**src/rtl/cla_adder_pipe.sv**
```systemverilog
// Pipelined carry-lookahead adder/subtractor built from 4-bit CLA groups.
// Each stage resolves STAGE_GROUPS groups and forwards its ripple carry to the next stage.
module cla_adder_pipe #(
  parameter int WIDTH        = 16,
  parameter int STAGE_GROUPS = 1
) (
  input  logic             clk,
  input  logic             reset,
  input  logic             in_valid,
  output logic             in_ready,
  input  logic [WIDTH-1:0] a,
  input  logic [WIDTH-1:0] b,
  input  logic             cin,
  input  logic             sub,
  output logic             out_valid,
  input  logic             out_ready,
  output logic [WIDTH-1:0] sum,
  output logic             cout,
  output logic             ovf
);

  localparam int GW     = 4 * STAGE_GROUPS;
  localparam int STAGES = (GW > 0) ? (WIDTH / GW) : 1;

  generate
    if (STAGE_GROUPS < 1 || WIDTH < GW || (WIDTH % GW) != 0) begin : g_param_check
      $error("cla_adder_pipe: WIDTH must be a positive multiple of 4*STAGE_GROUPS");
    end
  endgenerate

  typedef struct packed {
    logic [WIDTH-1:0] s;
    logic             c;
    logic             cm;
  } stg_t;

  // Returns {carry out of bit 3, carry into bit 3, sum[3:0]}.
  function automatic logic [5:0] cla4(input logic [3:0] x, input logic [3:0] y,
                                      input logic c0);
    logic [3:0] g, p;
    logic [4:0] c;
    g    = x & y;
    p    = x ^ y;
    c[0] = c0;
    c[1] = g[0] | (p[0] & c0);
    c[2] = g[1] | (p[1] & g[0]) | (p[1] & p[0] & c0);
    c[3] = g[2] | (p[2] & g[1]) | (p[2] & p[1] & g[0]) | (p[2] & p[1] & p[0] & c0);
    c[4] = g[3] | (p[3] & g[2]) | (p[3] & p[2] & g[1]) | (p[3] & p[2] & p[1] & g[0])
         | (p[3] & p[2] & p[1] & p[0] & c0);
    return {c[4], c[3], p ^ c[3:0]};
  endfunction

  // Resolves the groups owned by stage k; lower sum bits pass through untouched.
  function automatic stg_t stage_calc(input int k, input logic [WIDTH-1:0] ai,
                                      input logic [WIDTH-1:0] bi,
                                      input logic [WIDTH-1:0] si, input logic ci);
    stg_t       o;
    logic [5:0] r;
    logic       cy;
    o.s  = si;
    o.cm = 1'b0;
    cy   = ci;
    for (int g = 0; g < STAGE_GROUPS; g++) begin
      r = cla4(ai[k*GW + 4*g +: 4], bi[k*GW + 4*g +: 4], cy);
      o.s[k*GW + 4*g +: 4] = r[3:0];
      o.cm = r[4];
      cy   = r[5];
    end
    o.c = cy;
    return o;
  endfunction

  logic             adv, accept;
  logic [WIDTH-1:0] b_eff;
  logic             c_eff;

  logic [WIDTH-1:0] a_p [STAGES];
  logic [WIDTH-1:0] b_p [STAGES];
  logic [WIDTH-1:0] s_p [STAGES];
  logic [STAGES-1:0] c_p, cm_p, vld_p;
  stg_t             nx  [STAGES];
  logic             unused_bits;

  assign adv      = !out_valid || out_ready;
  assign in_ready = reset && adv;
  assign accept   = in_valid && in_ready;
  assign b_eff    = sub ? ~b : b;
  assign c_eff    = sub | cin;

  always_comb begin
    nx[0] = stage_calc(0, a, b_eff, '0, c_eff);
    for (int k = 1; k < STAGES; k++) begin
      nx[k] = stage_calc(k, a_p[k-1], b_p[k-1], s_p[k-1], c_p[k-1]);
    end
  end

  // ---- stage registers: control ----
  always_ff @(posedge clk) begin
    if (!reset) begin
      vld_p <= '0;
    end else if (adv) begin
      vld_p[0] <= accept;
      for (int k = 1; k < STAGES; k++) vld_p[k] <= vld_p[k-1];
    end
  end

  // ---- stage registers: datapath ----
  always_ff @(posedge clk) begin
    if (adv) begin
      a_p[0] <= a;
      b_p[0] <= b_eff;
      for (int k = 1; k < STAGES; k++) begin
        a_p[k] <= a_p[k-1];
        b_p[k] <= b_p[k-1];
      end
      for (int k = 0; k < STAGES; k++) begin
        s_p[k]  <= nx[k].s;
        c_p[k]  <= nx[k].c;
        cm_p[k] <= nx[k].cm;
      end
    end
    // Only the output stage is cleared, so the visible result reads zero after reset.
    if (!reset) begin
      s_p[STAGES-1]  <= '0;
      c_p[STAGES-1]  <= 1'b0;
      cm_p[STAGES-1] <= 1'b0;
    end
  end

  // Low operand bits of each stage and the final operand copies are never consumed.
  always_comb begin
    unused_bits = ^cm_p;
    for (int k = 0; k < STAGES; k++) unused_bits = unused_bits ^ (^a_p[k]) ^ (^b_p[k]);
  end

  assign out_valid = vld_p[STAGES-1];
  assign sum       = s_p[STAGES-1];
  assign cout      = c_p[STAGES-1];
  assign ovf       = c_p[STAGES-1] ^ cm_p[STAGES-1];

endmodule
```
**config.mk**
```make
export PLATFORM = ihp-sg13g2
export DESIGN_NAME = cla_adder_pipe
export DESIGN_NICKNAME = d
export VERILOG_FILES = /design/src/rtl/cla_adder_pipe.sv
export SDC_FILE = /design/constraint.sdc
export NUM_CORES = 1
export LEC_CHECK = 0
export BUFFER_PORTS_ARGS = -buffer_cell sg13g2_buf_2
export CAP_MARGIN = 40
export CORE_UTILIZATION = 40
export DETAILED_ROUTE_END_ITERATION = 16
export GPL_TIMING_DRIVEN = 0
export SKIP_CTS_REPAIR_TIMING = 1
export SLEW_MARGIN = 0
export SYNTH_ARGS = -nofsm -noshare
export SYNTH_HDL_FRONTEND = slang
export SYNTH_SLANG_ARGS = --single-unit
```
**constraint.sdc**
```tcl
create_clock -name clk -period 0.99 [get_ports clk]
set_input_delay 0.0495 -clock clk [delete_from_list [all_inputs] [get_ports clk]]
set_output_delay 0.0495 -clock clk [all_outputs]
set_load 0.01 [all_outputs]
```
== Yosys cells after proc, flatten, opt, wreduce, memory -nomap -nowiden ==
Memories as Yosys holds them, arrays and structs flattened.
Cells that the tools add are included.
Word-level totals
  memories: 3
  output and inout bits: 20
  memory bits (writable): 192
  bits in registers: 9
Cells by class
  bitwise gates (word level): 120
  reductions and logical operators: 4
  mux-type cells: 5
Memories
  a_p: words 4, width 16, rd ports 3, clocked after memory_dff 0, wr ports 4, line 77  | logic [WIDTH-1:0] a_p [STAGES];
  b_p: words 4, width 16, rd ports 3, clocked after memory_dff 0, wr ports 4, line 78  | logic [WIDTH-1:0] b_p [STAGES];
  s_p: words 4, width 16, rd ports 4, clocked after memory_dff 0, wr ports 4, line 79  | logic [WIDTH-1:0] s_p [STAGES];
Operator list (number)
  $and A1 B1 Y1: 64
  $or A1 B1 Y1: 42
  $mux W16: 2
  $xor A4 B4 Y4: 8
  $and A4 B4 Y4: 4
  $not A16 Y16: 1
  $mux W1: 3
  $logic_and A1 B1 Y1: 2
  $logic_not A1 Y1: 1
  $logic_or A1 B1 Y1: 1
  $xor A1 B1 Y1: 1

== Logic depth before layout (Yosys ltp) ==
Gate-level depths: netlist (run 1).
  depth after elaboration: 8
  depth in mapped cells: 7
  mapped depth without buffers: 6

== Worst setup path before layout (run 1) ==
Ideal clock, no wire load.
  kind: reg2reg
  start: mem b_p[2][12]
  end: reg c_p[3]
  setup time: 0.129 ns
  data arrival time: 0.822 ns
  period minus slack after synthesis: 0.950 ns
  path slack: 0.040 ns
  stages on the path, launching flop included: 7
  path buffers: 0
  path through: dfrbpq_1 > o21ai_1 > a21o_1 > nand2_1 > a21oi_1 > a21o_1 > a21oi_1
RTL lines
  start: declaration: line 78
  end signal: indexed assignment: line 118  | c_p[k] <= nx[k].c;
  end: declaration: line 80  | logic [STAGES-1:0] c_p, cm_p, vld_p;

== Final worst setup path (run 1) ==
  start: reg vld_p[3]
  end: out in_ready
Between the ends
  longest elaborated chain between the ends: 3
RTL lines
  start: declaration: line 80
  start signal: assignment: line 100  | vld_p <= '0;
  $logic_not A1 Y1: line 84  | assign adv = !out_valid || out_ready;
  $logic_or A1 B1 Y1: line 84
  $logic_and A1 B1 Y1: line 85  | assign in_ready = reset && adv;
  end: declaration: line 10  | output logic in_ready,
Every way passes these cells.

==> insert_results.sql, run 1 <==
INSERT INTO impl_metrics (metric_group, metric, value, unit) VALUES
('run_status', 'status', 'finished, violations left', ''),
('run_status', 'failed_checks', 'max-fanout violations, negative setup slack', ''),
('drt', 'viasPerCell', '5.005', ''),
('sta', 'fanout_violations', '1', ''),
('global_route', 'total_routing_resource_utilization_after_global_routing', '6.048', '%'),
('sta', 'timing.final.setup_violations', '62', ''),
('power_and_ir_drop', 'power.density_cell_area', '985.7', 'mW/mm²'),
('sta', 'worst_margin_slew', '0.2609', 'ns'),
('placement', 'port_buffers', '56', ''),
('sta', 'worst_slack', '-0.1351', 'ns'),
('worst_setup_path', 'crit_path_cell_trace', 'nor2b_2 -> buf_8 -> buf_16 -> buf_16 -> buf_16 -> buf_16 -> nor2b_2 -> buf_2', ''),
('final_layout', 'final_net_count', '649', ''),
('worst_setup_path', 'cp_data_required_time', '0.94', 'ns'),
('logic_synthesis', 'syn-mean-instance-area', '21.06', 'µm²'),
('logic_synthesis', 'synth_largest_area_cell', 'dfrbpq_1', ''),
('global_route', 'grt_max_degree', '17', ''),
('worst_setup_path', 'critical_path_start_type', 'register', ''),
('power_and_ir_drop', 'leakagePower', '0.6315', 'µW'),
('worst_setup_path', 'critPathMaxStageDelay', '0.18', 'ns'),
('logic_synthesis', 'synth.top_cell.area_share', '58.76', '%'),
('logic_synthesis', 'synth_sequential_area_ratio', '58.76', '%'),
('placement', 'gp_congestion', '0.4719', ''),
('clock_tree', 'cts-buffers-inserted', '17', ''),
('floorplan', 'dieWidth', '177.2', 'µm'),
('worst_setup_path', 'cp_max_fo', '4', ''),
('floorplan', 'chipHeight', '177.2', 'µm'),
('power_and_ir_drop', 'total_power', '11070', 'µW'),
('floorplan', 'placement_rows', '37', ''),
('floorplan', 'boundaryPins', '58', ''),
('logic_synthesis', 'synth_seq_cells', '97', ''),
('global_route', 'antenna_violations_before_repair', '0', ''),
('clock_tree', 'clk_pin_slew_worst_paths', '0.03', 'ns'),
('drt', 'antenna_left', '0', ''),
('power_and_ir_drop', 'share_comb_of_total_power', '10.4', '%'),
('logic_synthesis', 'yosys-top-cells-area', 'dfrbpq_1 59%, mux2_1 14%, xnor2_1 6.1%', ''),
('worst_setup_path', 'critical_path.slowest_cell', 'dfrbpq_2', ''),
('job', 'max-cap-violations', '0', ''),
('final_layout', 'mostFrequentLayoutCell', 'tiehi', ''),
('power_and_ir_drop', 'clock_power_share', '33.2', '%'),
('drt', 'drc', '0', ''),
('sta', 'timing_max_transition_violations_final', '0', ''),
('logic_synthesis', 'yosys_warnings', '1', ''),
('final_layout', 'postLayoutCoreUtil', '56.71', '%'),
('drt', 'drt_wl_total', '13940', 'µm'),
('worst_setup_path', 'critPathBufInv', '6', ''),
('power_and_ir_drop', 'netSwitchingPower', '1920', 'µW'),
('sta', 'finClkSkew', '0.005122', 'ns'),
('drt', 'detailroute.via_count', '3123', ''),
('worst_setup_path', 'worst_path_most_repeated_cell', 'buf_16', ''),
('sta', 'unrepaired_setup_endpoints_after_global_routing', 'true', ''),
('sta', 'finalCriticalPeriod', '1.125', 'ns'),
('global_route', 'vias_in_the_first_global_route', '3119', ''),
('clock_tree', 'cts-root-to-sink-buffers', '2', ''),
('sta', 'timing.final.hold_violations', '0', ''),
('clock_tree', 'cts_tree', 'done', ''),
('global_route', 'grt_pass1_wl', '20790', 'µm'),
('final_layout', 'area.growth.synth_to_final', '38.88', '%'),
('final_layout', 'post_route_cells_drive_above_1_share', '18.27', '%'),
('final_layout', 'fillerInstances', '1015', ''),
('floorplan', 'initial_utilization', '40.83', '%'),
('placement', 'detailedPlace.worstSlack', '-0.3941', 'ns'),
('worst_setup_path', 'critical_path.top_delay_family', 'buffers and inverters', ''),
('final_layout', 'insertedDiodeCount', '0', ''),
('logic_synthesis', 'synth_cell_type_count', '24', ''),
('logic_synthesis', 'synthesis.instances', '384', ''),
('clock_tree', 'clk-insertion-delay-late', '0.30', 'ns'),
('global_route', 'gr-total-overflow', '0', ''),
('sta', 'slew_headroom', '89.60', '%'),
('min_path', 'hold_path.class', 'primary input to register', ''),
('power_and_ir_drop', 'ir_worst_vdd', '17.03', 'mV'),
('drt', 'first_pass_iters', '4', '');
==> metal layers <==
metal | wire [µm] | track usage (%) | vias up | share of wire (%)
Metal1 | - | - | 1754 | -
Metal2 | 8004 | 15.37 | 1337 | 57
Metal3 | 5774 | 9.318 | 32 | 41
Metal4 | 161 | 0.1734 | 0 | 1.2
Metal5 | 0 | 0 | - | 0
==> kinds of logic (layout without fill, tap and decap cells) <==
family                 Yosys count  count (layout)  share of synthesized area, %
AND/OR/NAND/NOR                 89              89                         8.952
buffers and inverters           25             169                         2.423
AO/OA/AOI/OAI                   64              64                         7.604
XOR/XNOR                        46              46                         8.257
multiplexers                    62              62                         13.91
other                            1              97                       0.08975
flip-flops                      97              97                         58.76
==> Yosys cell counts, types with 3 or more instances <==
| master | n |
|---|---|
| a22oi_1 | 4 |
| a21oi_1 | 15 |
| nor3_1 | 6 |
| nor2_1 | 14 |
| buf_1 | 13 |
| and2_1 | 19 |
| xnor2_1 | 34 |
| buf_2 | 5 |
| nor2b_1 | 3 |
| dfrbpq_1 | 97 |
| o21ai_1 | 38 |
| or2_1 | 3 |
| nand2b_1 | 3 |
| nand2_1 | 38 |
| inv_1 | 6 |
| mux2_1 | 62 |
| xor2_1 | 12 |
| a21o_1 | 6 |
==> sequential cells by signal (all words and copies together), names as in the netlist <==
register / cells
s_p: 40
a_p: 24
b_p: 24
c_p: 4
vld_p: 4
cm_p: 1
==> power by group through the flow <==
| stage | logic, µW | clock network, µW | registers (µW) |
|---|---|---|---|
| floorplan | 708 | 0 | 6230 |
| global placement | 976 | 0 | 6270 |
| detailed placement | 1010 | 0 | 6290 |
| CTS | 1020 | 3740 | 6250 |
| global route | 1270 | 3900 | 6310 |
| finish | 1150 | 3680 | 6250 |
==> worst min-delay path, stage by stage <==
cell and delay, ns:
buf_2 0.06, xnor2_1 0.11, o21ai_1 0.06
==> worst paths after layout <==
kind / start / end / slack, ns / cells past startpoint
max: vld_p[3] / in_ready / -0.14 / 8
min: b[15] / b_p[0][15] / 0.02 / 3
max reg2reg: vld_p[3] / s_p[3][7] / -0.10 / 8
min reg2reg: b_p[0][13] / b_p[0][13] / 0.28 / 2
==> through the flow <==
stage | cells | hold WS (ns) | setup TNS, ns | area [µm²]
after detailed placement | 553 | 0.2352 | -16.71 | 9415
after global routing | 624 | 0.008333 | -6.566 | 11230
after floorplan | 480 | 0.1341 | 0 | 8784
after global placement | 536 | 0.2340 | -4.480 | 9292
after CTS | 585 | -0.08124 | -18.17 | 10250
final | 624 | 0.02142 | -3.295 | 11230
==> final cells by class <==
type | count | area, µm² | area share (%)
inverter | 6 | 32.66 | 0.2908
tie | 97 | 704.0 | 6.268
buffer | 19 | 335.7 | 2.989
timing repair buffer | 112 | 1392 | 12.39
clock buffer | 17 | 749.3 | 6.672
clock inverter | 15 | 81.65 | 0.7270
sequential | 97 | 4759 | 42.37
multi-input combinational | 261 | 3177 | 28.29
Note: power is estimated with default switching activity, not from simulation.
==> run 2, diff against run 1 <==
--- a/config.mk
+++ b/config.mk
@@ -5,6 +5,7 @@
 export SDC_FILE = /design/constraint.sdc
 export NUM_CORES = 1
 export LEC_CHECK = 0
+export ABC_AREA = 1
 export BUFFER_PORTS_ARGS = -buffer_cell sg13g2_buf_2
 export CAP_MARGIN = 40
 export CORE_UTILIZATION = 40
==> insert_results.sql, run 2 <==
INSERT INTO impl_metrics (metric_group, metric, value, unit) VALUES
('sta', 'slew_headroom', '90.93', '%'),
('sta', 'timing.final.hold_violations', '1', ''),
('drt', 'viasPerCell', '4.734', ''),
('worst_setup_path', 'setup.reg_to_reg.worst_slack', '-0.09', 'ns'),
('power_and_ir_drop', 'power.density_cell_area', '929.2', 'mW/mm²'),
('drt', 'drt_wl_total', '14170', 'µm'),
('clock_tree', 'clock_root_buffer', 'buf_8', ''),
('sta', 'fmax', '926.6', 'MHz'),
('final_layout', 'layout_top_registers', 's_p x40, a_p x24, b_p x24', ''),
('power_and_ir_drop', 'netSwitchingPower', '1909', 'µW'),
('worst_setup_path', 'critical_path.slowest_cell', 'dfrbpq_2', ''),
('clock_tree', 'clk-insertion-delay-late', '0.29', 'ns'),
('logic_synthesis', 'synthesis.instances', '426', ''),
('logic_synthesis', 'yosys.cell_count.top_type', 'dfrbpq_1', ''),
('sta', 'timing_max_transition_violations_final', '0', ''),
('logic_synthesis', 'synth_seq_cells', '97', ''),
('global_route', 'gr-total-overflow', '0', ''),
('placement', 'place.detailed.hpwl', '10270', 'µm'),
('final_layout', 'area.growth.synth_to_final', '48.53', '%'),
('min_path', 'hold_path.class', 'primary input to register', ''),
('worst_setup_path', 'crit_path_cell_trace', 'xor2_1 -> nand2_1 -> o21ai_1 -> nand2_1 -> o21ai_1 -> nand2_1 -> nand2_1 -> nand2_2 -> nand2_2 -> nand2_2 -> nand2_1', ''),
('clock_tree', 'cts_tree', 'done', ''),
('worst_setup_path', 'reg2regPathDepth', '11', ''),
('floorplan', 'dieWidth', '175.5', 'µm'),
('logic_synthesis', 'synth_sequential_area_ratio', '60.15', '%'),
('logic_synthesis', 'syn-mean-instance-area', '18.54', 'µm²'),
('sta', 'hold-worst-slack', '-0.001247', 'ns'),
('logic_synthesis', 'synth-main-ff-cell', 'dfrbpq_1', ''),
('worst_setup_path', 'critPathBufInv', '0', ''),
('placement', 'postPlaceCellArea', '0.009228', 'mm²'),
('drt', 'drc', '0', ''),
('floorplan', 'initial_utilization', '41.42', '%'),
('worst_setup_path', 'cp_data_required_time', '1.17', 'ns'),
('logic_synthesis', 'yosys-top-cells-area', 'dfrbpq_1 60%, nand2_1 7.8%, mux2_1 5.7%', ''),
('sta', 'timing.final.setup_violations', '17', ''),
('power_and_ir_drop', 'cellInternalPower', '8993', 'µW'),
('global_route', 'grt_max_degree', '17', ''),
('power_and_ir_drop', 'clock_power_share', '33.6', '%'),
('sta', 'worst_slack', '-0.08922', 'ns'),
('clock_tree', 'htreeDepth', '4', ''),
('worst_setup_path', 'critical_path.reg2reg.endpoint', 'c_p[1]', ''),
('sta', 'unrepaired_setup_endpoints_after_global_routing', 'true', ''),
('drt', 'detailroute.via_count', '3224', ''),
('drt', 'detail_route.iter0.violations', '149', ''),
('logic_synthesis', 'yosys_warnings', '1', ''),
('sta', 'timing.setup.tns', '-0.4270', 'ns'),
('final_layout', 'flip_flop_count_of_the_largest_register_after_layout', '40', ''),
('final_layout', 'postLayoutCoreUtil', '61.52', '%'),
('sta', 'finClkSkew', '0.004200', 'ns'),
('clock_tree', 'cts-buffers-inserted', '17', ''),
('worst_setup_path', 'cp_max_fo', '3', ''),
('global_route', 'grt_pass1_wl', '20240', 'µm'),
('power_and_ir_drop', 'leakagePower', '0.5655', 'µW'),
('final_layout', 'layout.cells.most_common_list', '97 x tiehi, 91 x dfrbpq_1, 64 x buf_2, 57 x nand2_1, 51 x inv_1', ''),
('placement', 'gp_congestion', '0.4861', ''),
('global_route', 'vias_in_the_first_global_route', '3238', ''),
('global_route', 'total_routing_resource_utilization_after_global_routing', '5.880', '%'),
('final_layout', 'insertedDiodeCount', '0', ''),
('worst_setup_path', 'setup.worst_path.class', 'register to register', ''),
('logic_synthesis', 'synth_cell_type_count', '25', ''),
('min_path', 'hold_path_end', 'b_p[0][15]', ''),
('placement', 'detailedPlace.worstSlack', '-0.3735', 'ns'),
('final_layout', 'mostFrequentLayoutCell', 'tiehi', ''),
('drt', 'antenna_left', '0', ''),
('floorplan', 'placeableCoreArea', '0.01907', 'mm²'),
('logic_synthesis', 'syn-cell-area', '0.007900', 'mm²'),
('worst_setup_path', 'cp-end-kind', 'register', ''),
('floorplan', 'boundaryPins', '58', ''),
('worst_setup_path', 'critical_path_start_type', 'register', ''),
('worst_setup_path', 'r2r-start', 'b_p[0][4]', ''),
('floorplan', 'dieArea', '0.03081', 'mm²'),
('worst_setup_path', 'crit_arrival', '1.26', 'ns'),
('min_path', 'worstHoldPathCells', '3', ''),
('logic_synthesis', 'most_numerous_cell_types_in_the_synthesized_netlist', '97 x dfrbpq_1, 85 x nand2_1, 48 x o21ai_1, 36 x inv_1, 28 x nor2_1', ''),
('floorplan', 'taps', '0', ''),
('worst_setup_path', 'critical_path.top_delay_family', 'simple AND/OR/NAND/NOR gates', ''),
('sta', 'finalCriticalPeriod', '1.079', 'ns'),
('run_status', 'status', 'finished, violations left', ''),
('power_and_ir_drop', 'share_seq_of_total_power', '56.7', '%'),
('worst_setup_path', 'worst_path_most_repeated_cell', 'nand2_1', ''),
('job', 'max-cap-violations', '0', ''),
('final_layout', 'fillerInstances', '952', ''),
('power_and_ir_drop', 'switching_share', '17.51', '%'),
('final_layout', 'regMostFlops', 's_p', ''),
('drt', 'avgRoutedWirePerCell', '20.81', 'µm'),
('worst_setup_path', 'critPathMaxStageDelay', '0.20', 'ns'),
('clock_tree', 'cts-root-to-sink-buffers', '2', ''),
('logic_synthesis', 'synth_largest_area_cell', 'dfrbpq_1', ''),
('floorplan', 'placement_rows', '36', ''),
('drt', 'first_pass_iters', '5', ''),
('power_and_ir_drop', 'share_comb_of_total_power', '9.7', '%'),
('sta', 'fanout_violations', '1', ''),
('floorplan', 'chipHeight', '175.5', 'µm'),
('sta', 'worst_margin_slew', '0.2273', 'ns'),
('final_layout', 'final_net_count', '706', ''),
('global_route', 'antenna_violations_before_repair', '0', ''),
('final_layout', 'register_area', '0.004763', 'mm²'),
('logic_synthesis', 'synth.top_cell.area_share', '60.15', '%'),
('final_layout', 'multi_input_comb_area', '0.002892', 'mm²'),
('final_layout', 'stdcell_area', '0.01173', 'mm²'),
('clock_tree', 'tritoncts_sinks', '97', ''),
('min_path', 'min_from', 'sub', ''),
('sta', 'final.period_utilization', '109.0', '%'),
('final_layout', 'post_route_cells_drive_above_1_share', '24.96', '%'),
('power_and_ir_drop', 'ir_worst_vdd', '14.00', 'mV'),
('clock_tree', 'clk_pin_slew_worst_paths', '0.03', 'ns'),
('placement', 'port_buffers', '56', ''),
('run_status', 'failed_checks', 'negative hold slack, max-fanout violations, negative setup slack', '');
## run 2: cell type report
| cell class | instances | share of cell area (%) |
|---|---|---|
| Clock inverter | 15 | 0.6958 |
| Tie cell | 97 | 6.000 |
| Timing Repair Buffer | 127 | 15.37 |
| Buffer | 19 | 4.453 |
| Multi-Input combinational cell | 271 | 24.65 |
| Clock buffer | 17 | 6.386 |
| Inverter | 38 | 1.856 |
| Sequential cell | 97 | 40.59 |
## run 2: layer usage
layer   part of all wire, %  wire length [µm]  track usage [%]
Metal4                  1.3               180                0
Metal2                   57              8087            14.48
Metal5                    0                 0                0
Metal3                   42              5902            9.558
## run 2: cells by family after synthesis
kind of cell	Yosys count	share of synthesized area (%)
AND/OR/NAND/NOR	130	12.61
flip-flops	97	60.15
AO/OA/AOI/OAI	76	8.888
buffers and inverters	57	5.168
XOR/XNOR	40	7.350
multiplexers	25	5.742
other	1	0.09187
## run 2: worst max path at each step
stage / from / endpoint / slack (ns) / cells past startpoint
after global routing: b_p[0][4] / s_p[1][7] / -0.21 / 10
after global placement: vld_p[3] / a_p[0][12] / -0.16 / 6
final: b_p[0][4] / c_p[1] / -0.09 / 11
after detailed placement: vld_p[3] / b_p[0][6] / -0.37 / 8
after floorplan: b_p[0][4] / c_p[1] / 0.03 / 11
after CTS: vld_p[3] / b_p[0][6] / -0.39 / 8
## run 2: through the flow
stage          cells  power [µW]
3_5_place_dp     595        7095
3_3_place_gp     578        7059
5_1_grt          681       11310
6_report         681       10900
4_1_cts          627       10790
2_1_floorplan    522        6758
## run 2: worst register-to-register path, delay by kind of cell (launching register included)
| kind | cells | stage delay (ns) |
|---|---|---|
| xor gates and xnor gates | 1 | 0.12 |
| and+or+nand+nor | 8 | 0.49 |
| DFF | 1 | 0.20 |
| AOI/OAI and AO/OA | 2 | 0.15 |
## run 2: power by group through the flow
stage / Sequential (µW) / Combinational (µW) / Clock (µW)
global route: 6240 / 1190 / 3880
finish: 6180 / 1060 / 3660
CTS: 6180 / 879 / 3730
detailed placement: 6220 / 876 / 0
global placement: 6210 / 849 / 0
floorplan: 6170 / 585 / 0
